`config.mk`:
```
export PLATFORM = ihp-sg13g2
export DESIGN_NAME = bc_tile_decoder
export DESIGN_NICKNAME = d
export VERILOG_FILES = /design/src/rtl/bc_tile_pkg.sv /design/src/rtl/bc_palette_gen.sv /design/src/rtl/bc_tile_decoder.sv
export SDC_FILE = /design/constraint.sdc
export NUM_CORES = 1
export LEC_CHECK = 0
export BUFFER_PORTS_ARGS = -buffer_cell sg13g2_buf_2
export CORE_ASPECT_RATIO = 0.75
export CORE_MARGIN = 20
export CORE_UTILIZATION = 62
export CTS_CLUSTER_SIZE = 4
export DETAILED_ROUTE_END_ITERATION = 12
export PLACE_DENSITY = 0.79
export SLEW_MARGIN = 5
export SYNTH_ARGS = -nofsm -noshare
export SYNTH_HDL_FRONTEND = slang
export SYNTH_SLANG_ARGS = --single-unit
```
`constraint.sdc`:
```
create_clock -name clk -period 3.4 [get_ports clk]
set_clock_uncertainty 0.1 [all_clocks]
set_input_delay 0.34 -clock clk [delete_from_list [all_inputs] [get_ports clk]]
set_output_delay 0.34 -clock clk [all_outputs]
set_load 0.02 [all_outputs]
```
`src/rtl/bc_tile_pkg.sv`:
```
// Shared types and helpers for the BC tile decoder: format codes, palette
// containers, RGB565 expansion and the beats-per-block derivation.
// Optional BC3 alpha decoding is enabled with the BC_TILE_BC3_EN macro.
package bc_tile_pkg;

  localparam logic BC_FMT_BC1 = 1'b0;
  localparam logic BC_FMT_BC3 = 1'b1;

  localparam logic [31:0] RGBA_TRANSPARENT = 32'h0000_0000;
  localparam logic [7:0]  ALPHA_OPAQUE     = 8'hFF;

  // Four RGBA8888 colour entries ({R,G,B,A}) and eight alpha entries.
  typedef logic [3:0][31:0] col_pal_t;
  typedef logic [7:0][7:0]  alpha_pal_t;

  typedef enum logic {
    ST_IDLE = 1'b0,
    ST_EMIT = 1'b1
  } dec_state_t;

  // Output beats needed to cover the 16 texels of one block.
  function automatic int bc_beats(input int pix_per_beat);
    return 16 / pix_per_beat;
  endfunction

  // RGB565 -> RGB888 by replicating the top bits into the low bits.
  function automatic logic [23:0] expand565(input logic [15:0] c);
    return {c[15:11], c[15:13], c[10:5], c[10:9], c[4:0], c[4:2]};
  endfunction

endpackage

```
`src/rtl/bc_palette_gen.sv`:
```
// Combinational palette generator: turns the two colour endpoints (and, with
// BC_TILE_BC3_EN defined, the format bit and alpha endpoints) into the four
// colour entries and eight alpha entries of a block.
module bc_palette_gen
  import bc_tile_pkg::*;
(
  input  logic [15:0] c0,
  input  logic [15:0] c1,
`ifdef BC_TILE_BC3_EN
  input  logic        fmt,
  input  logic [7:0]  a0,
  input  logic [7:0]  a1,
  output alpha_pal_t  alpha,
`endif
  output col_pal_t    col
);

  logic [23:0] e0;
  logic [23:0] e1;
  logic [23:0] mid2;
  logic [23:0] mid3;
  logic        four_colour;
  logic [9:0]  x0;
  logic [9:0]  x1;
  logic [8:0]  half;

  assign e0 = expand565(c0);
  assign e1 = expand565(c1);

`ifdef BC_TILE_BC3_EN
  // BC3 colour blocks never use the punch-through three-colour mode.
  assign four_colour = (c0 > c1) || (fmt == BC_FMT_BC3);
`else
  assign four_colour = (c0 > c1);
`endif

  // Interpolate the two middle colours channel by channel.
  always_comb begin
    // NOTE: every variable gets a default first so no path leaves it unassigned, which would infer a latch.
    mid2 = '0;
    mid3 = '0;
    x0   = '0;
    x1   = '0;
    half = '0;
    for (int ch = 0; ch < 3; ch++) begin
      x0   = {2'b00, e0[8*ch +: 8]};
      x1   = {2'b00, e1[8*ch +: 8]};
      half = {1'b0, e0[8*ch +: 8]} + {1'b0, e1[8*ch +: 8]};
      if (four_colour) begin
        mid2[8*ch +: 8] = 8'(((x0 << 1) + x1) / 10'd3);
        mid3[8*ch +: 8] = 8'((x0 + (x1 << 1)) / 10'd3);
      end else begin
        mid2[8*ch +: 8] = half[8:1];
        mid3[8*ch +: 8] = 8'h00;
      end
    end
  end

  assign col[0] = {e0, ALPHA_OPAQUE};
  assign col[1] = {e1, ALPHA_OPAQUE};
  assign col[2] = {mid2, ALPHA_OPAQUE};
  assign col[3] = four_colour ? {mid3, ALPHA_OPAQUE} : RGBA_TRANSPARENT;

`ifdef BC_TILE_BC3_EN
  // Eight-entry alpha ramp, or six entries plus fixed 0x00 / 0xFF.
  always_comb begin
    alpha    = '0;
    alpha[0] = a0;
    alpha[1] = a1;
    if (a0 > a1) begin
      for (int k = 2; k < 8; k++) begin
        alpha[k] = 8'(((11'(8 - k) * {3'b000, a0}) + (11'(k - 1) * {3'b000, a1})) / 11'd7);
      end
    end else begin
      for (int k = 2; k < 6; k++) begin
        alpha[k] = 8'(((11'(6 - k) * {3'b000, a0}) + (11'(k - 1) * {3'b000, a1})) / 11'd5);
      end
      alpha[6] = 8'h00;
      alpha[7] = 8'hFF;
    end
  end
`endif

endmodule

```
`src/rtl/bc_tile_decoder.sv`:
```
// BC1 (optionally BC3) 4x4 block decoder. Accepts one block per handshake and
// streams its 16 texels as RGBA8888, PIX_PER_BEAT texels per beat, with
// back-to-back blocks overlapped on the last beat.
// Optional BC3 support is enabled with the BC_TILE_BC3_EN macro.
module bc_tile_decoder
  import bc_tile_pkg::*;
#(
  parameter int PIX_PER_BEAT = 1,
  parameter int IDX_W        = 4
) (
  input  logic                      clk,
  input  logic                      rstn,
  input  logic                      in_valid,
  output logic                      in_ready,
  input  logic                      in_fmt,
  input  logic [127:0]              in_block,
  output logic                      out_valid,
  input  logic                      out_ready,
  output logic [32*PIX_PER_BEAT-1:0] out_rgba,
  output logic [IDX_W-1:0]          out_base_index,
  output logic                      out_last
);

  localparam int               BEATS     = bc_beats(PIX_PER_BEAT);
  localparam int               LANE_W    = 32 * PIX_PER_BEAT;
  localparam logic [IDX_W-1:0] BASE_STEP = IDX_W'(PIX_PER_BEAT);
  localparam logic [IDX_W-1:0] LAST_BASE = IDX_W'(16 - PIX_PER_BEAT);

  dec_state_t       state;
  col_pal_t         pg_col;
  col_pal_t         pal_r;
  logic [31:0]      idx_r;
  logic             accept;
  logic             advance;
  logic [IDX_W-1:0] next_base;
  logic [LANE_W-1:0] next_rgba;

  col_pal_t         src_pal;
  logic [31:0]      src_idx;
  logic [IDX_W-1:0] src_base;
  logic [3:0]       lane_t;
  logic [31:0]      lane_texel;

`ifdef BC_TILE_BC3_EN
  alpha_pal_t  pg_alpha;
  alpha_pal_t  apal_r;
  alpha_pal_t  src_apal;
  logic [47:0] aidx_r;
  logic [47:0] src_aidx;
  logic        bc3_r;
  logic        src_bc3;
  logic        in_bc3;

  assign in_bc3 = (in_fmt == BC_FMT_BC3);

  bc_palette_gen u_pal (
    .c0    (in_block[63:48]),
    .c1    (in_block[47:32]),
    .fmt   (in_fmt),
    .a0    (in_block[71:64]),
    .a1    (in_block[79:72]),
    .alpha (pg_alpha),
    .col   (pg_col)
  );
`else
  // Format bit and alpha half of the block have no function in a BC1-only build.
  logic unused_bc3_bits;
  assign unused_bc3_bits = ^{in_fmt, in_block[127:64]};

  bc_palette_gen u_pal (
    .c0  (in_block[63:48]),
    .c1  (in_block[47:32]),
    .col (pg_col)
  );
`endif

  assign out_valid = (state == ST_EMIT);
  assign in_ready  = (state == ST_IDLE) || ((state == ST_EMIT) && out_last && out_ready);
  assign accept    = in_valid && in_ready;
  assign advance   = out_valid && out_ready;
  assign next_base = out_base_index + BASE_STEP;

  // Build the next beat: beat 0 of the incoming block on accept, otherwise the
  // following beat of the block already held in the palette registers.
  always_comb begin
    src_pal    = pal_r;
    src_idx    = idx_r;
    src_base   = next_base;
    lane_t     = '0;
    lane_texel = '0;
    next_rgba  = '0;
`ifdef BC_TILE_BC3_EN
    src_apal   = apal_r;
    src_aidx   = aidx_r;
    src_bc3    = bc3_r;
`endif
    if (accept) begin
      src_pal  = pg_col;
      src_idx  = in_block[31:0];
      src_base = '0;
`ifdef BC_TILE_BC3_EN
      src_apal = pg_alpha;
      src_aidx = in_block[127:80];
      src_bc3  = in_bc3;
`endif
    end
    for (int k = 0; k < PIX_PER_BEAT; k++) begin
      lane_t     = src_base + 4'(k);
      lane_texel = src_pal[src_idx[{lane_t, 1'b0} +: 2]];
`ifdef BC_TILE_BC3_EN
      if (src_bc3) begin
        lane_texel[7:0] = src_apal[src_aidx[({2'b00, lane_t} + {1'b0, lane_t, 1'b0}) +: 3]];
      end
`endif
      next_rgba[32*k +: 32] = lane_texel;
    end
  end

  // Control FSM with registered beat outputs.
  always_ff @(posedge clk) begin
    // NOTE: sequential state uses non-blocking assignments so every register samples pre-edge values.
    if (!rstn) begin
      state          <= ST_IDLE;
      out_base_index <= '0;
      out_last       <= 1'b0;
      out_rgba       <= '0;
    end else if (accept) begin
      state          <= ST_EMIT;
      out_base_index <= '0;
      out_last       <= (BEATS == 1);
      out_rgba       <= next_rgba;
    end else if (advance) begin
      if (out_last) begin
        state          <= ST_IDLE;
        out_base_index <= '0;
        out_last       <= 1'b0;
      end else begin
        out_base_index <= next_base;
        out_last       <= (next_base == LAST_BASE);
        out_rgba       <= next_rgba;
      end
    end
  end

  // Capture the block's palette and indices at accept.
  always_ff @(posedge clk) begin
    // NOTE: datapath registers are not reset; the FSM guarantees they are written before being read.
    if (accept) begin
      pal_r  <= pg_col;
      idx_r  <= in_block[31:0];
`ifdef BC_TILE_BC3_EN
      apal_r <= pg_alpha;
      aidx_r <= in_block[127:80];
      bc3_r  <= in_bc3;
`endif
    end
  end

endmodule

```
`ihp-sg13g2_excerpts/config.mk`:
```
# Excerpt of ihp-sg13g2/config.mk
# A value set with ?= is a default, which the design's own settings replace.
export DONT_USE_CELLS += \
sg13g2_lgcp_1 \
sg13g2_sighold \
sg13g2_slgcp_1 \
sg13g2_dfrbp_2
export IO_PLACER_V ?= Metal2
export IO_PLACER_H ?= Metal3
export MIN_ROUTING_LAYER    ?= Metal2
export MAX_ROUTING_LAYER    ?= Metal5
```
`ihp-sg13g2_excerpts/tech.lef`:
```
# Excerpt of ihp-sg13g2/lef/sg13g2_tech.lef
LAYER Metal1
  TYPE ROUTING ;
  DIRECTION HORIZONTAL ;
  PITCH 0.42 ;
  WIDTH 0.16 ;
END Metal1
LAYER Metal2
  TYPE ROUTING ;
  DIRECTION VERTICAL ;
  PITCH 0.48 ;
  WIDTH 0.20 ;
END Metal2
LAYER Metal3
  TYPE ROUTING ;
  DIRECTION HORIZONTAL ;
  PITCH 0.42 ;
  WIDTH 0.20 ;
END Metal3
LAYER Metal4
  TYPE ROUTING ;
  DIRECTION VERTICAL ;
  PITCH 0.48 ;
  WIDTH 0.20 ;
END Metal4
LAYER Metal5
  TYPE ROUTING ;
  DIRECTION HORIZONTAL ;
  PITCH 0.42 ;
  WIDTH 0.20 ;
END Metal5
# Excerpt of ihp-sg13g2/lef/sg13g2_stdcell.lef
SITE CoreSite
  CLASS CORE ;
  SIZE 0.48 BY 3.78 ;
END CoreSite
```
`ihp-sg13g2_excerpts/setRC.tcl`:
```
# Excerpt of ihp-sg13g2/setRC.tcl
# kohm/um and pF/um, for estimates until the routed wires are extracted.
set_layer_rc -layer Metal2 -resistance 2.53519E-03 -capacitance 1.69121E-04
set_layer_rc -layer Metal3 -resistance 1.54329E-03 -capacitance 1.82832E-04
set_layer_rc -layer Metal4 -resistance 6.31424E-04 -capacitance 1.66454E-04
set_layer_rc -layer Metal5 -resistance 6.84051E-04 -capacitance 8.57431E-05
set_wire_rc -signal -resistance 2.07259E-03 -capacitance 1.73072E-04
set_wire_rc -clock -resistance 2.48603E-03 -capacitance 1.44812E-04
```
`ihp-sg13g2_excerpts/cells.lib`:
```
/* Parts of the Liberty data used for synthesis and timing (excerpt, values as in the source). It
   holds, for a selection of cell families, the type with the most instances after synthesis (run
   1). Some cells of the worst setup path after synthesis (run 1) are included. Delay tables are
   given for some arcs of that path. Of an arc's conditions, only those that set its delay on the
   path are kept. Further tables are examples, with their first few index points only. Other cells,
   attributes and tables are omitted. */
/* ihp-sg13g2/lib/sg13g2_stdcell_typ_1p20V_25C.lib */
library (sg13g2_stdcell_typ_1p20V_25C) {
  delay_model : table_lookup;
  capacitive_load_unit (1,pf);
  leakage_power_unit : "1pW";
  time_unit : "1ns";
  voltage_unit : "1V";
  input_threshold_pct_fall : 50;
  input_threshold_pct_rise : 50;
  nom_temperature : 25;
  nom_voltage : 1.2;
  output_threshold_pct_fall : 50;
  output_threshold_pct_rise : 50;
  slew_lower_threshold_pct_fall : 20;
  slew_lower_threshold_pct_rise : 20;
  slew_upper_threshold_pct_fall : 80;
  slew_upper_threshold_pct_rise : 80;
  operating_conditions (sg13g2_stdcell_typ_1p20V_25C) {
    process : 1;
    temperature : 25;
    voltage : 1.2;
  }
  power_lut_template (POWER_7x7ds1) {
    variable_1 : input_transition_time;
    variable_2 : total_output_net_capacitance;
  }
  lu_table_template (TIMING_DELAY_7x7ds1) {
    variable_1 : input_net_transition;
    variable_2 : total_output_net_capacitance;
  }
  power_lut_template (passive_POWER_7x1ds1) {
    variable_1 : input_transition_time;
  }
  cell (sg13g2_buf_4) {
    area : 14.5152;
    pin (X) {
      direction : "output";
      function : "A";
      timing () {
        related_pin : "A";
        timing_sense : positive_unate;
        timing_type : combinational;
        cell_fall (TIMING_DELAY_7x7ds1) {
          index_1 ("0.0186, 0.0966, 0.174, 0.3294, 0.6408, 1.263, 2.5074");
          index_2 ("0.001, 0.0936, 0.156, 0.2592, 0.432, 0.72, 1.2");
          values ( \
            "0.0624446, 0.126646, 0.162059, 0.219971, 0.3164, 0.47678, 0.744084", \
            "0.0998451, 0.165055, 0.200625, 0.258456, 0.354944, 0.515315, 0.782426", \
            "0.124525, 0.191821, 0.227359, 0.285247, 0.381483, 0.541902, 0.809068", \
            "0.159644, 0.231784, 0.267445, 0.325087, 0.421314, 0.581694, 0.848629", \
            "0.206049, 0.287523, 0.324136, 0.381138, 0.476863, 0.636349, 0.903047", \
            "0.260422, 0.356317, 0.393672, 0.451581, 0.546171, 0.704788, 0.970741", \
            "0.316414, 0.433542, 0.476436, 0.536923, 0.632485, 0.792146, 1.05667" \
          );
        }
      }
    }
    pin (A) {
      direction : "input";
      capacitance : 0.00370215;
    }
  }
  cell (sg13g2_dfrbpq_1) {
    area : 48.9888;
    cell_leakage_power : 510.516;
    pin (Q) {
      direction : "output";
      function : "IQ";
    }
    pin (CLK) {
      direction : "input";
      capacitance : 0.00276968;
      internal_power () {
        rise_power (passive_POWER_7x1ds1) {
          index_1 ("0.0186, 0.0966");
          values ( \
            "0.0110468, 0.0106605" \
          );
        }
      }
    }
    pin (D) {
      direction : "input";
      capacitance : 0.00141962;
    }
    pin (RESET_B) {
      direction : "input";
      capacitance : 0.00508666;
    }
    ff (IQ,IQN) {
      clear : "RESET_B'";
      clocked_on : "CLK";
      next_state : "D";
    }
  }
  cell (sg13g2_nand2_1) {
    area : 7.2576;
    cell_leakage_power : 81.2456;
    pin (Y) {
      direction : "output";
      function : "!(A*B)";
    }
    pin (A) {
      direction : "input";
      capacitance : 0.00288593;
    }
    pin (B) {
      direction : "input";
      capacitance : 0.00297812;
    }
  }
  cell (sg13g2_o21ai_1) {
    area : 9.072;
    cell_leakage_power : 126.64;
    pin (Y) {
      direction : "output";
      function : "!((A1+A2)*B1)";
      timing () {
        related_pin : "B1";
        timing_sense : negative_unate;
        timing_type : combinational;
        when : "(!A1 * A2)";
        cell_fall (TIMING_DELAY_7x7ds1) {
          index_1 ("0.0186, 0.0966, 0.174, 0.3294, 0.6408, 1.263, 2.5074");
          index_2 ("0.001, 0.0234, 0.039, 0.0648, 0.108, 0.18, 0.3");
          values ( \
            "0.0305325, 0.125421, 0.189685, 0.295857, 0.473533, 0.769475, 1.2627", \
            "0.0513187, 0.164905, 0.230136, 0.336448, 0.514298, 0.81075, 1.30396", \
            "0.0623565, 0.198658, 0.268314, 0.376429, 0.554242, 0.850408, 1.34397", \
            "0.0764785, 0.250706, 0.332275, 0.450627, 0.633447, 0.929889, 1.42266", \
            "0.0946925, 0.325776, 0.429484, 0.57201, 0.778373, 1.08925, 1.58432", \
            "0.116567, 0.429012, 0.565673, 0.750947, 1.00547, 1.36629, 1.89842", \
            "0.139551, 0.558188, 0.747135, 0.995308, 1.33004, 1.78661, 2.42144" \
          );
        }
      }
      internal_power () {
        related_pin : "B1";
        rise_power (POWER_7x7ds1) {
          index_1 ("0.0186, 0.0966");
          index_2 ("0.001, 0.0234, 0.039");
          values ( \
            "0.00172614, 0.00224959, 0.00224182", \
            "0.00156982, 0.00200902, 0.00204874" \
          );
        }
      }
    }
    pin (A1) {
      direction : "input";
      capacitance : 0.00337155;
    }
    pin (A2) {
      direction : "input";
      capacitance : 0.0033406;
    }
    pin (B1) {
      direction : "input";
      capacitance : 0.00320963;
    }
  }
}
```
---- Word level (Yosys, flattened, before mapping) ----
Index checks and enable logic that the tools add are counted.
word-level totals
  bits in registers ....................... 198
  bits of input ports ..................... 133
  word-level logic and storage cells ...... 59
operators by class
  add/subtract/negate cells ............... 10
  div/mod/pow operators ................... 6
  order comparisons ....................... 2
  equality and inequality tests ........... 2
  shift operators ......................... 1
  muxes and demuxes ....................... 17
  bitwise operators ....................... 2
  reduce and logical (&&, ||, !) cells .... 10
operator list
  kind                     count
  $mux W32                 6
  $mux W128                1
  $bmux W32 S2             1
  $div A10 B2 Y10 const B  6
  $shiftx A32 B6 Y2        1
  $add A8 B9 Y10           3
  $add A9 B8 Y10           3
  $add A8 B8 Y9            3
  $mux W8                  3
  $gt A16 B16 Y1           1
  $mux W4                  2
  $add A4 B1 Y4 const B    1
  $eq A4 B4 Y1 const B     1
  $logic_and A1 B1 Y1      4
  $mux W1                  4
  $reduce_and A2 Y1        2
  $reduce_bool A2 Y1       2
  $lt A2 B3 Y1 const B     1
  $ne A2 B1 Y1 const B     1
  $not A1 Y1               2
  $reduce_or A2 Y1         1
  $logic_or A1 B1 Y1       1

---- Depth between registers and ports, before layout ----
Gate-level depths: netlist (run 1).
  word-level depth ........................ 11
  gate-level depth with buffers ........... 22

---- Cells and area by module ----
A second synthesis (run 1) with hierarchy kept.
second synthesis, totals
  cell total of the unflattened synthesis .. 2,408
  area total of the unflattened synthesis .. 33,406.6 µm²
modules (own cells, without submodules)
  module           instances  cells each  area an instance (µm²)  seq. area each (µm²)
  bc_tile_decoder  1          793         17,425.3                9,699.8
  bc_palette_gen   1          1,615       15,981.3                0.0

---- Worst setup path after synthesis (run 1) ----
OpenSTA, ideal clock, no wires.
  path type ............................... input -> register
  start point ............................. input port in_block[46]
  end point ............................... register out_rgba[24]
  library setup time ...................... 0.121 ns
  arrival ................................. 2.468 ns
  data required time ...................... 3.179 ns
  path slack .............................. 0.710 ns
  cell stages on the path ................. 20
  path buffers ............................ 6
  path through ............................ buf_8 > a22oi_1 > buf_4 > or3_1 > a221oi_1 > buf_2 > o21ai_1 > a221oi_1 > buf_8 > and3_2 > buf_8 > o21ai_1 > a22oi_1 > buf_4 > nand2b_2 > o21ai_1 > a221oi_1 > nand4_1 > a221oi_1 > nor2_1
between the ends
  word-level cells in the longest chain between the ends .. 9
RTL lines
  what                                              line                                        source
  from (decl)                                       bc_tile_decoder.sv:16                       input logic [127:0] in_block,
  $add A9 B8 Y10 or $add A8 B9 Y10 (tied branches)  bc_palette_gen.sv:50, bc_palette_gen.sv:51
  $div A10 B2 Y10 (on tied branches)                bc_palette_gen.sv:50, bc_palette_gen.sv:51
  $mux W8 or $mux W32 (tied branches)               bc_palette_gen.sv:49, bc_palette_gen.sv:62
  $mux W128 *                                       --
  $bmux W32 S2 *                                    bc_tile_decoder.sv:109                      lane_texel = src_pal[src_idx[{lane_t, 1'b0} +: 2]];
  $mux W32 (implied by the code) *                  bc_tile_decoder.sv:109
  $mux W32                                          bc_tile_decoder.sv:133                      if (out_last) begin
  $mux W32                                          bc_tile_decoder.sv:132                      end else if (advance) begin
  $mux W32 *                                        bc_tile_decoder.sv:127                      end else if (accept) begin
  to (signal assigned)                              bc_tile_decoder.sv:131                      out_rgba <= next_rgba;
  to (signal assigned)                              bc_tile_decoder.sv:140                      out_rgba <= next_rgba;
  to (decl)                                         bc_tile_decoder.sv:19                       output logic [32*PIX_PER_BEAT-1:0] out_rgba,
Mark *: on every way between the ends. The rest lies on a longest branch, timed or not. The select of a mux whose other input is x is not followed.
A chain may end at the register's enable or synchronous reset.

---- Final worst setup path (run 1) ----
  start point ............................. input port in_block[46]
  end point ............................... register out_rgba[26]
Same word-level chain as after synthesis.

---- The excerpt's cells in the synthesized netlist (run 1) ----
cells by type
  library cell      count  area of all instances (µm²)
  nand2_1           244    1,770.9
  o21ai_1           242    2,195.4
  dfrbpq_1          198    9,699.8
  buf_4             31     450.0
  other types (35)  1,554  16,844.8
  total             2,269  30,960.8

---- Worst setup path after synthesis (run 1), arc by arc ----
OpenSTA, ideal clock, no wires.
launch
  path type ............................... input -> register
  input arrival ........................... 0.3400 ns
arc by arc
  library cell  timing arc  transitions   input slew (ns)  output load (pF)  cell delay (ns)
  buf_8         A -> X      rise -> rise  0.0000           0.0279            0.0573
  a22oi_1       A2 -> Y     rise -> fall  0.0265           0.0036            0.0623
  buf_4         A -> X      fall -> fall  0.0479           0.0165            0.0873
  or3_1         C -> X      fall -> fall  0.0286           0.0061            0.1333
  a221oi_1      A2 -> Y     fall -> rise  0.0435           0.0027            0.1431
  buf_2         A -> X      rise -> rise  0.1053           0.0154            0.1186
  o21ai_1       A2 -> Y     rise -> fall  0.0459           0.0084            0.0801
  a221oi_1      B2 -> Y     fall -> rise  0.0737           0.0087            0.1969
  buf_8         A -> X      rise -> rise  0.1785           0.0301            0.1312
  and3_2        B -> X      rise -> rise  0.0357           0.0087            0.1432
  buf_8         A -> X      rise -> rise  0.0476           0.0099            0.0734
  o21ai_1       A1 -> Y     rise -> fall  0.0200           0.0030            0.0555
  a22oi_1       A2 -> Y     fall -> rise  0.0473           0.0039            0.0893
  buf_4         A -> X      rise -> rise  0.0758           0.0210            0.1179
  nand2b_2      A_N -> Y    rise -> rise  0.0402           0.0064            0.0869
  o21ai_1       B1 -> Y     rise -> fall  0.0464           0.0030            0.0468
  a221oi_1      A2 -> Y     fall -> rise  0.0607           0.0031            0.1539
  nand4_1       D -> Y      rise -> fall  0.1103           0.0054            0.1480
  a221oi_1      B2 -> Y     fall -> rise  0.1032           0.0030            0.1560
  nor2_1        B -> Y      rise -> fall  0.1111           0.0014            0.0469
at the end point
  arrival ................................. 2.4683 ns
  data required time ...................... 3.1787 ns
  path slack .............................. 0.7104 ns

==> results of run 1 <==
==> power by group through the flow <==
stage                     clock network, mW  logic (mW)  registers, mW
after global routing                   2.22        2.41           3.66
final                                  2.12        2.20           3.64
after CTS                              2.12        2.16           3.64
after global placement                    0        2.07           3.65
after floorplan                           0        1.68           3.66
after detailed placement                  0        2.14           3.66
==> cell type report <==
cell class                      count  share of cell area (%)
Clock inverter                      6                  0.0960
Multi-Input combinational cell   1726                    53.6
Timing Repair Buffer              345                    8.01
Sequential cell                   198                    28.5
Tie cell                          198                    4.22
Clock buffer                       49                    4.42
Inverter                           72                    1.17
==> registers in the layout, indices dropped and copies added (netlist names) <==
register / cells
idx_r: 32
out_last: 1
pal_r: 128
out_rgba: 32
out_base_index: 4
out_valid: 1
==> critical path, cell delays in order <==
cell	delay [ns]
sg13g2_buf_2	0.11
sg13g2_a22oi_1	0.11
sg13g2_or3_1	0.18
sg13g2_a221oi_1	0.36
sg13g2_o21ai_1	0.18
sg13g2_a221oi_1	0.38
sg13g2_buf_2	0.21
sg13g2_nand2b_1	0.09
sg13g2_nand3_1	0.09
sg13g2_nand3_1	0.07
sg13g2_and3_1	0.18
sg13g2_buf_1	0.18
sg13g2_a21oi_1	0.12
sg13g2_nor4_1	0.30
sg13g2_or4_1	0.18
sg13g2_nand3_1	0.08
sg13g2_and2_1	0.09
==> layer usage <==
metal | wire [um] | GRT usage (%) | vias to the layer above
Metal5 | 137 | 0 | -
Metal4 | 3480 | 0.415 | 20
Metal3 | 32300 | 21.5 | 618
Metal2 | 33700 | 30.4 | 7867
Metal1 | - | - | 8480
==> layout by cell type (no fill, tap or decap), types with 3 or more instances in the layout <==
| cell | count |
|---|---|
| sg13g2_nor2_1 | 189 |
| sg13g2_or3_1 | 13 |
| sg13g2_nor4_2 | 4 |
| sg13g2_mux2_1 | 102 |
| sg13g2_nand3_1 | 93 |
| sg13g2_inv_2 | 4 |
| sg13g2_nand2b_1 | 75 |
| sg13g2_nand3b_1 | 9 |
| sg13g2_buf_1 | 226 |
| sg13g2_and3_1 | 15 |
| sg13g2_buf_16 | 16 |
| sg13g2_inv_1 | 74 |
| sg13g2_nor3_1 | 77 |
| sg13g2_o21ai_1 | 242 |
| sg13g2_buf_8 | 33 |
| sg13g2_buf_2 | 118 |
| sg13g2_nor3_2 | 3 |
| sg13g2_mux4_1 | 23 |
| sg13g2_tiehi | 198 |
| sg13g2_or4_1 | 17 |
| sg13g2_nor2b_1 | 27 |
| sg13g2_a22oi_1 | 51 |
| sg13g2_and2_1 | 48 |
| sg13g2_a21oi_1 | 151 |
| sg13g2_nand4_1 | 40 |
| sg13g2_nor4_1 | 35 |
| sg13g2_xor2_1 | 42 |
| sg13g2_a21o_1 | 47 |
| sg13g2_nor2_2 | 6 |
| sg13g2_nand2_1 | 244 |
| sg13g2_dfrbpq_1 | 198 |
| sg13g2_and4_1 | 11 |
| sg13g2_or2_1 | 21 |
| sg13g2_xnor2_1 | 82 |
| sg13g2_a221oi_1 | 53 |
==> per-stage QoR <==
stage	setup WS, ns	cell area, um^2
after floorplan	0.710	32400
after global placement	0.165	32500
after detailed placement	0.00533	32500
after CTS	0.396	34000
after global routing	0.104	34000
final	0.317	34000
==> worst max path at each step <==
stage               depth (start not counted)  slack, ns    startpoint            to
floorplan                                  20       0.71  in_block[46]  out_rgba[24]
global placement                           17       0.17  in_block[46]  out_rgba[26]
detailed placement                         17      0.005  in_block[46]  out_rgba[26]
CTS                                        17       0.40  in_block[46]  out_rgba[26]
global route                               17       0.10  in_block[46]  out_rgba[26]
finish                                     17       0.32  in_block[46]  out_rgba[26]
==> logic make-up (layout without fill, tap and decap cells) <==
kind of cell	Yosys count	count (layout)	synth area share [%]
other	1	198	0.0234
flip-flops	198	198	31.3
XOR/XNOR	124	124	5.81
AO/OA/AOI/OAI	545	545	17.8
multiplexers	125	125	8.81
AND/OR/NAND/NOR	932	932	26.5
buffers and inverters	344	472	9.80
==> report_table.html, run 1 <==
<table>
<tr><th>Metric</th><th>Value</th></tr>
<tr><th colspan="2">Pwr</th></tr>
<tr><td>Int Pwr</td><td>5.83 mW</td></tr>
<tr><td>Switch share</td><td>26.8%</td></tr>
<tr><td>Power share of the combinational group</td><td>27.7%</td></tr>
<tr><td>Standby leakage power</td><td>1100 nW</td></tr>
<tr><td>Part of the total power dissipated in the clock network</td><td>26.6%</td></tr>
<tr><td>Total power consumption of the routed design</td><td>7.97 mW</td></tr>
<tr><td>Pwr dens</td><td>234 mW/mm^2</td></tr>
<tr><td>Seq pwr share</td><td>45.7%</td></tr>
<tr><td>Net switching power</td><td>2.14 mW</td></tr>
<tr><td>Maximum resistive drop on vdd</td><td>between 0.005 and 0.006 V</td></tr>
<tr><th colspan="2">Layout</th></tr>
<tr><td>Number of standard cells in the final layout excluding fillers</td><td>2594</td></tr>
<tr><td>Diodes inserted</td><td>0</td></tr>
<tr><td>Share of the core filled with cells</td><td>69.8%</td></tr>
<tr><td>Area used by multi-input combinational logic</td><td>0.0182 mm^2</td></tr>
<tr><td>Synth-to-layout area growth</td><td>9.87%</td></tr>
<tr><td>Fill cell total of the finished layout</td><td>around 2400</td></tr>
<tr><td>Storage element area</td><td>0.00970 mm^2</td></tr>
<tr><td>Fraction of final layout cells with drive strength greater than 1</td><td>7.36%</td></tr>
<tr><td>Number of nets at the end of the flow</td><td>2723</td></tr>
<tr><th colspan="2">Die</th></tr>
<tr><td>Full die area</td><td>0.0696 mm^2</td></tr>
<tr><td>Well tap count</td><td>0</td></tr>
<tr><td>I/O pin total</td><td>172</td></tr>
<tr><td>Standard cell core area</td><td>0.0487 mm^2</td></tr>
<tr><td>Standard-cell row count</td><td>50</td></tr>
<tr><td>Starting density of the core</td><td>63.6%</td></tr>
<tr><td>Die width</td><td>298 um</td></tr>
<tr><td>Height of the chip</td><td>~230 um</td></tr>
<tr><th colspan="2">Global route</th></tr>
<tr><td>Wire length of the first global-routing pass</td><td>109 mm</td></tr>
<tr><td>Vias in the first global route</td><td>16900</td></tr>
<tr><td>Total overflow reported by the global router</td><td>0</td></tr>
<tr><td>Maximum number of pins on one net before global-route repair</td><td>17</td></tr>
<tr><td>Initial antenna violation count</td><td>0</td></tr>
<tr><td>Total Routing Usage GR</td><td>12.8%</td></tr>
<tr><th colspan="2">Synthesis</th></tr>
<tr><td>Post-synthesis cell type count</td><td>39</td></tr>
<tr><td>Count of synthesis-stage warnings from yosys</td><td>1</td></tr>
<tr><td>Number of register bits inferred by synthesis</td><td>~200</td></tr>
<tr><td>Top post-synthesis cells by area</td><td>sg13g2_dfrbpq_1 31%, sg13g2_o21ai_1 7.1%, sg13g2_mux2_1 6.0%, sg13g2_nand2_1 5.7%, sg13g2_nor2_1 4.4%</td></tr>
<tr><td>Top flip-flop cell by instance count after synthesis</td><td>sg13g2_dfrbpq_1</td></tr>
<tr><td>Summed instance area of the synthesized netlist</td><td>0.0310 mm^2</td></tr>
<tr><td>Top post-synthesis cells by count</td><td>244 x sg13g2_nand2_1, 242 x sg13g2_o21ai_1, 198 x sg13g2_dfrbpq_1</td></tr>
<tr><td>Top-count cell post-synth</td><td>sg13g2_nand2_1</td></tr>
<tr><td>Largest area contributor in the netlist</td><td>sg13g2_dfrbpq_1</td></tr>
<tr><td>Share of synthesized area occupied by flip-flops and latches</td><td>a little under a third</td></tr>
<tr><td>Average cell area after synthesis</td><td>13.6 um^2</td></tr>
<tr><td>Count of mapped cells out of synthesis</td><td>2269</td></tr>
<tr><td>Share of the synthesized area in the top cell type</td><td>31.3%</td></tr>
<tr><th colspan="2">Placement</th></tr>
<tr><td>Gp weighted congestion</td><td>between 0.5 and 0.6</td></tr>
<tr><td>Port-buffer cells</td><td>between 100 and 150</td></tr>
<tr><td>DP Cell Count</td><td>2539</td></tr>
<tr><td>Half-perimeter wire length after detailed placement</td><td>55.3 mm</td></tr>
<tr><th colspan="2">CTS</th></tr>
<tr><td>Buffer depth of the longest clock path</td><td>3</td></tr>
<tr><td>TritonCTS clock tree</td><td>done</td></tr>
<tr><td>Clock latency of the later-clocked register in the worst-skew pair</td><td>0.38 ns</td></tr>
<tr><td>Cells resized by post-CTS repair</td><td>0</td></tr>
<tr><td>Clock edge transition at the registers on the reported setup and hold paths</td><td>0.03 ns</td></tr>
<tr><td>Number of buffers added for setup after CTS</td><td>0</td></tr>
<tr><td>Clock tree root buffer cell</td><td>sg13g2_buf_8</td></tr>
<tr><td>Number of buffers inserted during clock tree synthesis</td><td>between 40 and 50</td></tr>
<tr><td>Number of buffers inserted by hold repair at cts</td><td>0</td></tr>
<tr><td>H-tree depth</td><td>5</td></tr>
<tr><td>Sinks on the clock net</td><td>approximately 200</td></tr>
<tr><th colspan="2">Drt</th></tr>
<tr><td>Drt drc</td><td>0</td></tr>
<tr><td>DR vias</td><td>17000</td></tr>
<tr><td>Detailed Route WL</td><td>69.6 mm</td></tr>
<tr><td>Mean number of vias per cell</td><td>6.55</td></tr>
<tr><td>DRT antenna net count</td><td>0</td></tr>
<tr><td>Routed length per instance</td><td>around 27 um</td></tr>
<tr><td>Iteration-0 DRC Markers</td><td>1443</td></tr>
<tr><td>Detailed-routing iteration count for the pre-antenna-repair pass</td><td>5</td></tr>
<tr><th colspan="2">Setup path</th></tr>
<tr><td>Biggest fanout along the worst timing path</td><td>8</td></tr>
<tr><td>Endpoint of the lowest-slack register-to-register path</td><td>out_rgba[30]</td></tr>
<tr><td>Arrival @ worst endpoint</td><td>3.24 ns</td></tr>
<tr><td>Type of the worst setup path</td><td>input pin to flop</td></tr>
<tr><td>Reg2reg setup slack</td><td>about 0.36 ns</td></tr>
<tr><td>Sort of element at the start of the critical path</td><td>input pin</td></tr>
<tr><td>Crit path capture type</td><td>flop</td></tr>
<tr><td>Worst reg-to-reg path cell count</td><td>15</td></tr>
<tr><td>Required time reported for the critical path endpoint</td><td>3.56 ns</td></tr>
<tr><td>Reg2reg start</td><td>out_last</td></tr>
<tr><th colspan="2">Timing</th></tr>
<tr><td>Minimum period implied by the final worst setup slack</td><td>a little over 3 ns</td></tr>
<tr><td>Maximum clock rate</td><td>~320 MHz</td></tr>
<tr><td>Hold_ws</td><td>0.0434 ns</td></tr>
<tr><td>Pins over their fanout limit</td><td>1</td></tr>
<tr><td>Ratio of final minimum period to clock period</td><td>90.7%</td></tr>
<tr><td>Unrepaired setup endpoints after global routing</td><td>false</td></tr>
<tr><td>Total Neg Setup Slack</td><td>0 ns</td></tr>
<tr><td>Final-report hold violation count</td><td>0</td></tr>
<tr><td>Final-report max-slew violation count</td><td>0</td></tr>
<tr><td>Number of setup violations in the final report</td><td>0</td></tr>
<tr><td>Slew at the pin closest to its max-slew limit</td><td>just over 0.4 ns</td></tr>
<tr><td>Normalized max-slew margin</td><td>a little over four fifths</td></tr>
<tr><th colspan="2">Hold path</th></tr>
<tr><td>Hold Path Class</td><td>input pin to flop</td></tr>
<tr><td>Hold depth</td><td>3</td></tr>
<tr><td>Min-Delay Startpoint</td><td>in_block[17]</td></tr>
<tr><td>Worst Hold Endpoint</td><td>idx_r[17]</td></tr>
<tr><th colspan="2">Run status</th></tr>
<tr><td>Violated checks</td><td>max-fanout violations</td></tr>
<tr><td>Run status</td><td>finished, violations left</td></tr>
<tr><th colspan="2">Flow run</th></tr>
<tr><td>Number of maximum-capacitance violations</td><td>0</td></tr>
</table>
Power figures use the tool's default switching activity.
==> run 2, diff against run 1 <==
CORE_UTILIZATION = 63   (was 62)
CTS_BUF_LIST = sg13g2_buf_4   (was unset)
PLACE_DENSITY = 0.81   (was 0.79)
==> run 2 against run 1 <==
Against the previous run: the flow still finishes with violations (max-fanout violations); worst hold slack lost 0.0089 ns; die area shrank 1.3%; maximum frequency grew 2.3%; first-iteration DRC count shrank 5.5%; clock-buffer cell count is the same; total power shrank 13%; routed wire length shrank 1.0%; critical endpoint is now out_rgba[11].
==> report_table.html, run 2 (synthesis gave the netlist of run 1 again) <==
<table>
<tr><th>Metric</th><th>Value</th></tr>
<tr><th colspan="2">Pwr</th></tr>
<tr><td>Standby leakage power</td><td>1100 nW</td></tr>
<tr><td>Maximum resistive drop on vdd</td><td>0.00520 V</td></tr>
<tr><td>Pwr dens</td><td>207 mW/mm^2</td></tr>
<tr><th colspan="2">Timing</th></tr>
<tr><td>Ratio of final minimum period to clock period</td><td>88.6%</td></tr>
<tr><td>Hold_ws</td><td>0.0345 ns</td></tr>
<tr><td>Unrepaired setup endpoints after global routing</td><td>false</td></tr>
<tr><td>Maximum clock rate</td><td>about 330 MHz</td></tr>
<tr><td>Normalized max-slew margin</td><td>80.8%</td></tr>
<tr><td>Final-report hold violation count</td><td>0</td></tr>
<tr><td>Post-route worst setup slack</td><td>0.386 ns</td></tr>
<tr><td>Slew at the pin closest to its max-slew limit</td><td>0.481 ns</td></tr>
<tr><td>Total Neg Setup Slack</td><td>0 ns</td></tr>
<tr><td>Pins over their fanout limit</td><td>1</td></tr>
<tr><td>Final-report max-slew violation count</td><td>0</td></tr>
<tr><td>Number of setup violations in the final report</td><td>0</td></tr>
<tr><td>Minimum period implied by the final worst setup slack</td><td>3.01 ns</td></tr>
<tr><th colspan="2">Layout</th></tr>
<tr><td>Leading registers by flop count</td><td>pal_r: 128 flops, idx_r: 32 flops, out_rgba: 32 flops</td></tr>
<tr><td>Final standard cell area without fillers</td><td>roughly 0.033 mm^2</td></tr>
<tr><td>Top reg by flops</td><td>pal_r</td></tr>
<tr><td>Synth-to-layout area growth</td><td>8.12%</td></tr>
<tr><td>Max reg flops</td><td>128</td></tr>
<tr><td>Fill cell total of the finished layout</td><td>2369</td></tr>
<tr><td>Most common library cell in the layout ignoring fill and taps</td><td>sg13g2_nand2_1</td></tr>
<tr><td>Number of standard cells in the final layout excluding fillers</td><td>2608</td></tr>
<tr><td>Diodes inserted</td><td>0</td></tr>
<tr><td>Number of nets at the end of the flow</td><td>2737</td></tr>
<tr><td>Commonest cells after routing, fill and taps aside</td><td>244 x sg13g2_nand2_1, 242 x sg13g2_o21ai_1, 224 x sg13g2_buf_1</td></tr>
<tr><td>Fraction of final layout cells with drive strength greater than 1</td><td>7.36%</td></tr>
<tr><th colspan="2">Setup path</th></tr>
<tr><td>Endpoint of the lowest-slack register-to-register path</td><td>out_rgba[11]</td></tr>
<tr><td>Type of the worst setup path</td><td>flop to flop</td></tr>
<tr><td>Biggest fanout along the worst timing path</td><td>8</td></tr>
<tr><td>Worst reg-to-reg path cell count</td><td>13</td></tr>
<tr><td>Sort of element at the start of the critical path</td><td>flop</td></tr>
<tr><td>Required time reported for the critical path endpoint</td><td>3.58 ns</td></tr>
<tr><td>Arrival @ worst endpoint</td><td>3.19 ns</td></tr>
<tr><td>Crit path capture type</td><td>flop</td></tr>
<tr><td>Reg2reg start</td><td>out_last</td></tr>
<tr><td>Reg2reg setup slack</td><td>0.39 ns</td></tr>
<tr><th colspan="2">CTS</th></tr>
<tr><td>Clock tree root buffer cell</td><td>sg13g2_buf_4</td></tr>
<tr><td>Sinks on the clock net</td><td>198</td></tr>
<tr><td>Cells resized by post-CTS repair</td><td>0</td></tr>
<tr><td>Buffer depth of the longest clock path</td><td>3</td></tr>
<tr><td>Clock latency of the later-clocked register in the worst-skew pair</td><td>0.40 ns</td></tr>
<tr><td>TritonCTS clock tree</td><td>done</td></tr>
<tr><td>H-tree depth</td><td>5</td></tr>
<tr><td>Clock edge transition at the registers on the reported setup and hold paths</td><td>0.05 ns</td></tr>
<tr><td>Number of buffers inserted during clock tree synthesis</td><td>49</td></tr>
<tr><th colspan="2">Hold path</th></tr>
<tr><td>Hold Path Class</td><td>input pin to flop</td></tr>
<tr><td>Min-Delay Startpoint</td><td>in_block[26]</td></tr>
<tr><td>Hold depth</td><td>2</td></tr>
<tr><td>Worst Hold Endpoint</td><td>idx_r[26]</td></tr>
<tr><th colspan="2">Die</th></tr>
<tr><td>Well tap count</td><td>0</td></tr>
<tr><td>I/O pin total</td><td>172</td></tr>
<tr><td>Height of the chip</td><td>232 um</td></tr>
<tr><td>Standard-cell row count</td><td>50</td></tr>
<tr><td>Starting density of the core</td><td>64.2%</td></tr>
<tr><td>Die width</td><td>296 um</td></tr>
<tr><td>Standard cell core area</td><td>~0.048 mm^2</td></tr>
<tr><td>Full die area</td><td>~0.07 mm^2</td></tr>
<tr><th colspan="2">Placement</th></tr>
<tr><td>DP Cell Count</td><td>2538</td></tr>
<tr><td>Port-buffer cells</td><td>around 110</td></tr>
<tr><td>Area of placed instances</td><td>roughly 0.032 mm^2</td></tr>
<tr><td>Half-perimeter wire length after detailed placement</td><td>56.0 mm</td></tr>
<tr><td>Place WS</td><td>0.106 ns</td></tr>
<tr><td>Gp weighted congestion</td><td>between 0.5 and 0.6</td></tr>
<tr><th colspan="2">Run status</th></tr>
<tr><td>Run status</td><td>finished, violations left</td></tr>
<tr><td>Violated checks</td><td>max-fanout violations</td></tr>
<tr><th colspan="2">Drt</th></tr>
<tr><td>DRT antenna net count</td><td>0</td></tr>
<tr><td>Iteration-0 DRC Markers</td><td>1363</td></tr>
<tr><td>DR vias</td><td>around 17000</td></tr>
<tr><td>Mean number of vias per cell</td><td>~6.6</td></tr>
<tr><td>Detailed Route WL</td><td>68.9 mm</td></tr>
<tr><td>Drt drc</td><td>0</td></tr>
<tr><td>Detailed-routing iteration count for the pre-antenna-repair pass</td><td>5</td></tr>
<tr><td>Routed length per instance</td><td>around 26 um</td></tr>
<tr><th colspan="2">Global route</th></tr>
<tr><td>Maximum number of pins on one net before global-route repair</td><td>17</td></tr>
<tr><td>Initial antenna violation count</td><td>0</td></tr>
<tr><td>Total Routing Usage GR</td><td>12.8%</td></tr>
<tr><td>Vias in the first global route</td><td>16700</td></tr>
<tr><td>Wire length of the first global-routing pass</td><td>108 mm</td></tr>
<tr><td>Total overflow reported by the global router</td><td>0</td></tr>
<tr><th colspan="2">Flow run</th></tr>
<tr><td>Number of maximum-capacitance violations</td><td>0</td></tr>
</table>
[run 2: cell types whose count changed in the layout (fill, tap and decap cells not counted), sizes merged]
cell         previous run  this run
dlygate4sd3             0        15
buf                   394       393
[run 2: worst max path at each step]
| stage | from | to | slack (ns) | cells past startpoint |
|---|---|---|---|---|
| finish | out_last | out_rgba[11] | 0.39 | 13 |
| global route | out_last | out_rgba[11] | 0.25 | 13 |
| CTS | out_last | out_rgba[11] | 0.45 | 13 |
| detailed placement | in_block[51] | out_rgba[8] | 0.11 | 17 |
| global placement | in_block[63] | out_rgba[26] | 0.21 | 18 |
| floorplan | in_block[46] | out_rgba[24] | 0.71 | 20 |
[run 2: worst max-delay path, cell delays in order (launching register included)]
cell	delay (ns)
sg13g2_dfrbpq_1	0.25
sg13g2_nand2_1	0.12
sg13g2_a21oi_1	0.33
sg13g2_buf_2	0.23
sg13g2_o21ai_1	0.10
sg13g2_mux4_1	0.22
sg13g2_mux2_1	0.20
sg13g2_a21oi_1	0.33
sg13g2_buf_4	0.22
sg13g2_buf_4	0.15
sg13g2_buf_1	0.23
sg13g2_mux4_1	0.29
sg13g2_nor2_1	0.07
sg13g2_nor2_1	0.05
[run 2: cell type report]
type	count	area [um^2]	share of cell area (%)
inverter	72	399	1.19
clock buffer	49	711	2.12
sequential	198	9700	29.0
clock inverter	6	32.7	0.0976
multi-input combinational	1726	18200	54.4
timing repair buffer	359	2980	8.89
tie	198	1440	4.29
[run 2: report_power, final]
part	total (mW)	switching (mW)	internal (mW)
clock network	1.09	0.560	0.534
logic	2.22	1.34	0.883
registers	3.63	0.0897	3.54
[run 2: timing repair]
action,in CTS,in global routing
setup buffers,0,0
hold buffers,1,14
hold endpoints to repair,1,14
[run 2: per-layer routing]
| metal | global-route usage [%] | wire length (um) | vias to the layer above | part of all wire (%) |
|---|---|---|---|---|
| Metal5 | 0 | 59 | - | 0.086 |
| Metal2 | 30.6 | 33300 | 7981 | 48 |
| Metal3 | 21.2 | 32100 | 726 | 47 |
| Metal4 | 0.194 | 3480 | 12 | 5.1 |
| Metal1 | - | - | 8507 | - |
[run 2: metrics by stage]
step	power, mW	utilization (%)
2_1_floorplan	5.34	-
3_3_place_gp	5.72	67.3
3_5_place_dp	5.82	67.3
4_1_cts	6.87	68.9
5_1_grt	7.25	69.4
6_report	6.94	69.4
==> run 3, diff against run 2 <==
BUFFER_PORTS_ARGS = unset   (was -buffer_cell sg13g2_buf_2)
CORE_UTILIZATION = 66   (was 63)
DONT_BUFFER_PORTS = 1   (was unset)
PLACE_DENSITY = 0.8   (was 0.81)
clock period = 3.1 ns   (was 3.4 ns; I/O delays follow)
==> run 3 against run 2 <==
Against the previous run: non-clock buffer count down 147; largest power group unchanged; the flow still finishes with violations (max-fanout violations); total power is 7.8% higher; critical path depth increased by 3.
==> report_table.html, run 3 (synthesis gave the netlist of run 1 again) <==
<table>
<tr><th>Metric</th><th>Value</th></tr>
<tr><th colspan="2">Drt</th></tr>
<tr><td>Metal2 wire length</td><td>33.6 mm</td></tr>
<tr><td>Mean number of vias per cell</td><td>6.80</td></tr>
<tr><td>DRT antenna net count</td><td>0</td></tr>
<tr><td>DR vias</td><td>roughly 17000</td></tr>
<tr><td>Detailed Route WL</td><td>69.5 mm</td></tr>
<tr><td>Iteration-0 DRC Markers</td><td>1301</td></tr>
<tr><td>Routed length per instance</td><td>28.3 um</td></tr>
<tr><td>Routed length on Metal4</td><td>4.09 mm</td></tr>
<tr><td>Metal3 routed WL</td><td>approximately 32 mm</td></tr>
<tr><td>Drt drc</td><td>0</td></tr>
<tr><td>Detailed-routing iteration count for the pre-antenna-repair pass</td><td>5</td></tr>
<tr><th colspan="2">CTS</th></tr>
<tr><td>Clock latency of the later-clocked register in the worst-skew pair</td><td>around 0.4 ns</td></tr>
<tr><td>Number of buffers added for setup after CTS</td><td>0</td></tr>
<tr><td>Clock edge transition at the registers on the reported setup and hold paths</td><td>0.05 ns</td></tr>
<tr><td>Buffer depth of the longest clock path</td><td>3</td></tr>
<tr><td>H-tree depth</td><td>5</td></tr>
<tr><td>Number of buffers inserted during clock tree synthesis</td><td>between 40 and 50</td></tr>
<tr><td>TritonCTS clock tree</td><td>done</td></tr>
<tr><td>Sinks on the clock net</td><td>198</td></tr>
<tr><td>Clock tree root buffer cell</td><td>sg13g2_buf_4</td></tr>
<tr><th colspan="2">Setup path</th></tr>
<tr><td>Biggest fanout along the worst timing path</td><td>13</td></tr>
<tr><td>Arrival @ worst endpoint</td><td>3.06 ns</td></tr>
<tr><td>Reg2reg setup slack</td><td>0.35 ns</td></tr>
<tr><td>Type of the worst setup path</td><td>input pin to flop</td></tr>
<tr><td>Sort of element at the start of the critical path</td><td>input pin</td></tr>
<tr><td>Crit path capture type</td><td>flop</td></tr>
<tr><td>Required time reported for the critical path endpoint</td><td>3.27 ns</td></tr>
<tr><th colspan="2">Die</th></tr>
<tr><td>I/O pin total</td><td>172</td></tr>
<tr><td>Well tap count</td><td>0</td></tr>
<tr><td>Standard-cell row count</td><td>48</td></tr>
<tr><td>Starting density of the core</td><td>68.4%</td></tr>
<tr><td>Die width</td><td>290 um</td></tr>
<tr><td>Height of the chip</td><td>228 um</td></tr>
<tr><td>Full die area</td><td>roughly 0.066 mm^2</td></tr>
<tr><td>Standard cell core area</td><td>0.0453 mm^2</td></tr>
<tr><th colspan="2">Timing</th></tr>
<tr><td>Maximum clock rate</td><td>between 300 and 400 MHz</td></tr>
<tr><td>Minimum period implied by the final worst setup slack</td><td>2.88 ns</td></tr>
<tr><td>Hold_ws</td><td>0.0282 ns</td></tr>
<tr><td>Number of setup violations in the final report</td><td>0</td></tr>
<tr><td>Ratio of final minimum period to clock period</td><td>93.0%</td></tr>
<tr><td>Normalized max-slew margin</td><td>78.1%</td></tr>
<tr><td>Slew at the pin closest to its max-slew limit</td><td>between 0.5 and 0.6 ns</td></tr>
<tr><td>Pins over their fanout limit</td><td>1</td></tr>
<tr><td>Post-route worst setup slack</td><td>0.218 ns</td></tr>
<tr><td>Total Neg Setup Slack</td><td>0 ns</td></tr>
<tr><td>Unrepaired setup endpoints after global routing</td><td>false</td></tr>
<tr><td>Final-report max-slew violation count</td><td>0</td></tr>
<tr><td>Final-report hold violation count</td><td>0</td></tr>
<tr><th colspan="2">Pwr</th></tr>
<tr><td>Standby leakage power</td><td>970 nW</td></tr>
<tr><td>Total power consumption of the routed design</td><td>between 7 and 8 mW</td></tr>
<tr><td>Maximum resistive drop on vdd</td><td>a little over 0.006 V</td></tr>
<tr><td>Pwr dens</td><td>230 mW/mm^2</td></tr>
<tr><th colspan="2">Layout</th></tr>
<tr><td>Most common library cell in the layout ignoring fill and taps</td><td>sg13g2_nand2_1</td></tr>
<tr><td>Number of nets at the end of the flow</td><td>roughly 2600</td></tr>
<tr><td>Synth-to-layout area growth</td><td>4.98%</td></tr>
<tr><td>Leading registers by flop count</td><td>pal_r: 128 flops, idx_r: 32 flops, out_rgba: 32 flops</td></tr>
<tr><td>Fill cell total of the finished layout</td><td>2149</td></tr>
<tr><td>Commonest cells after routing, fill and taps aside</td><td>244 x sg13g2_nand2_1, 242 x sg13g2_o21ai_1, 198 x sg13g2_dfrbpq_1, 198 x sg13g2_tiehi, 189 x sg13g2_nor2_1</td></tr>
<tr><td>Max reg flops</td><td>128</td></tr>
<tr><td>Fraction of final layout cells with drive strength greater than 1</td><td>under 10%</td></tr>
<tr><td>Share of the core filled with cells</td><td>71.8%</td></tr>
<tr><td>Top reg by flops</td><td>pal_r</td></tr>
<tr><td>Diodes inserted</td><td>0</td></tr>
<tr><th colspan="2">Flow run</th></tr>
<tr><td>Number of maximum-capacitance violations</td><td>0</td></tr>
<tr><th colspan="2">Hold path</th></tr>
<tr><td>Hold Path Class</td><td>input pin to flop</td></tr>
<tr><th colspan="2">Placement</th></tr>
<tr><td>Port-buffer cells</td><td>0</td></tr>
<tr><td>Place WS</td><td>~0.056 ns</td></tr>
<tr><td>Gp weighted congestion</td><td>0.505</td></tr>
<tr><td>Half-perimeter wire length after detailed placement</td><td>52.2 mm</td></tr>
<tr><th colspan="2">Run status</th></tr>
<tr><td>Run status</td><td>finished, violations left</td></tr>
<tr><td>Violated checks</td><td>max-fanout violations</td></tr>
<tr><th colspan="2">Global route</th></tr>
<tr><td>Maximum number of pins on one net before global-route repair</td><td>35</td></tr>
<tr><td>Total overflow reported by the global router</td><td>0</td></tr>
<tr><td>Vias in the first global route</td><td>16100</td></tr>
<tr><td>Wire length of the first global-routing pass</td><td>107 mm</td></tr>
<tr><td>Initial antenna violation count</td><td>0</td></tr>
<tr><td>Total Routing Usage GR</td><td>a little over an eighth</td></tr>
</table>
==> run 3: changes by cell type in the layout (fill, tap and decap cells not counted) <==
cell,previous run,this run
sg13g2_buf_1,224,155
sg13g2_buf_2,117,8
sg13g2_buf_8,0,1
sg13g2_buf_4,52,50
sg13g2_dlygate4sd3_1,15,47
==> run 3: routing by layer <==
| metal | part of all wire [%] | GRT usage, % |
|---|---|---|
| Metal2 | 48 | 32.8 |
| Metal3 | 46 | 21.4 |
| Metal4 | 5.9 | 0.303 |
| Metal5 | 0.12 | 0 |
==> run 3: final timing paths <==
| path | from | end | cells after the start |
|---|---|---|---|
| min | in_block[32] | pal_r[43] | 2 |
| max | in_block[38] | out_rgba[16] | 16 |
| max reg2reg | out_valid | out_rgba[23] | 14 |
| min reg2reg | pal_r[33] | pal_r[33] | 1 |
==> run 3: worst max-delay path, stage by stage <==
cell and delay, ns:
sg13g2_dlygate4sd3_1 0.40, sg13g2_inv_2 0.07, sg13g2_a21oi_1 0.10, sg13g2_a21oi_1 0.13, sg13g2_a21o_1 0.21, sg13g2_xnor2_1 0.24
sg13g2_mux2_1 0.17, sg13g2_nand3_1 0.26, sg13g2_buf_1 0.17, sg13g2_nor2_1 0.08, sg13g2_a21oi_1 0.04, sg13g2_a21o_1 0.13
sg13g2_a22oi_1 0.18, sg13g2_mux2_1 0.22, sg13g2_nor3_1 0.21, sg13g2_o21ai_1 0.12
==> run 3: repair_timing <==
item,CTS,global route
gates resized for setup,0,0
hold buffers,42,5
setup endpoints to repair,0,0
endpoints found under the hold margin,73,6
==> run 3: cell type report <==
| cell class | instances | area (um^2) | share of cell area (%) |
|---|---|---|---|
| clock buffer | 49 | 711 | 2.19 |
| clock inverter | 6 | 32.7 | 0.100 |
| inverter | 72 | 399 | 1.23 |
| multi-input combinational | 1726 | 18200 | 56.1 |
| sequential | 198 | 9700 | 29.8 |
| tie | 198 | 1440 | 4.42 |
| timing repair buffer | 212 | 2000 | 6.16 |
==> run 3: where the power goes <==
group / switching (mW) / total, mW / internal (mW)
registers: 0.146 / 4.03 / 3.88
logic: 1.31 / 2.24 / 0.932
clock network: 0.631 / 1.22 / 0.586
==> run 3: per-stage QoR <==
| stage | instance area (um^2) | cells |
|---|---|---|
| 2_1_floorplan | 32400 | 2466 |
| 3_3_place_gp | 31000 | 2354 |
| 6_report | 32500 | 2461 |
| 4_1_cts | 32400 | 2451 |
| 5_1_grt | 32500 | 2461 |
| 3_5_place_dp | 31000 | 2354 |
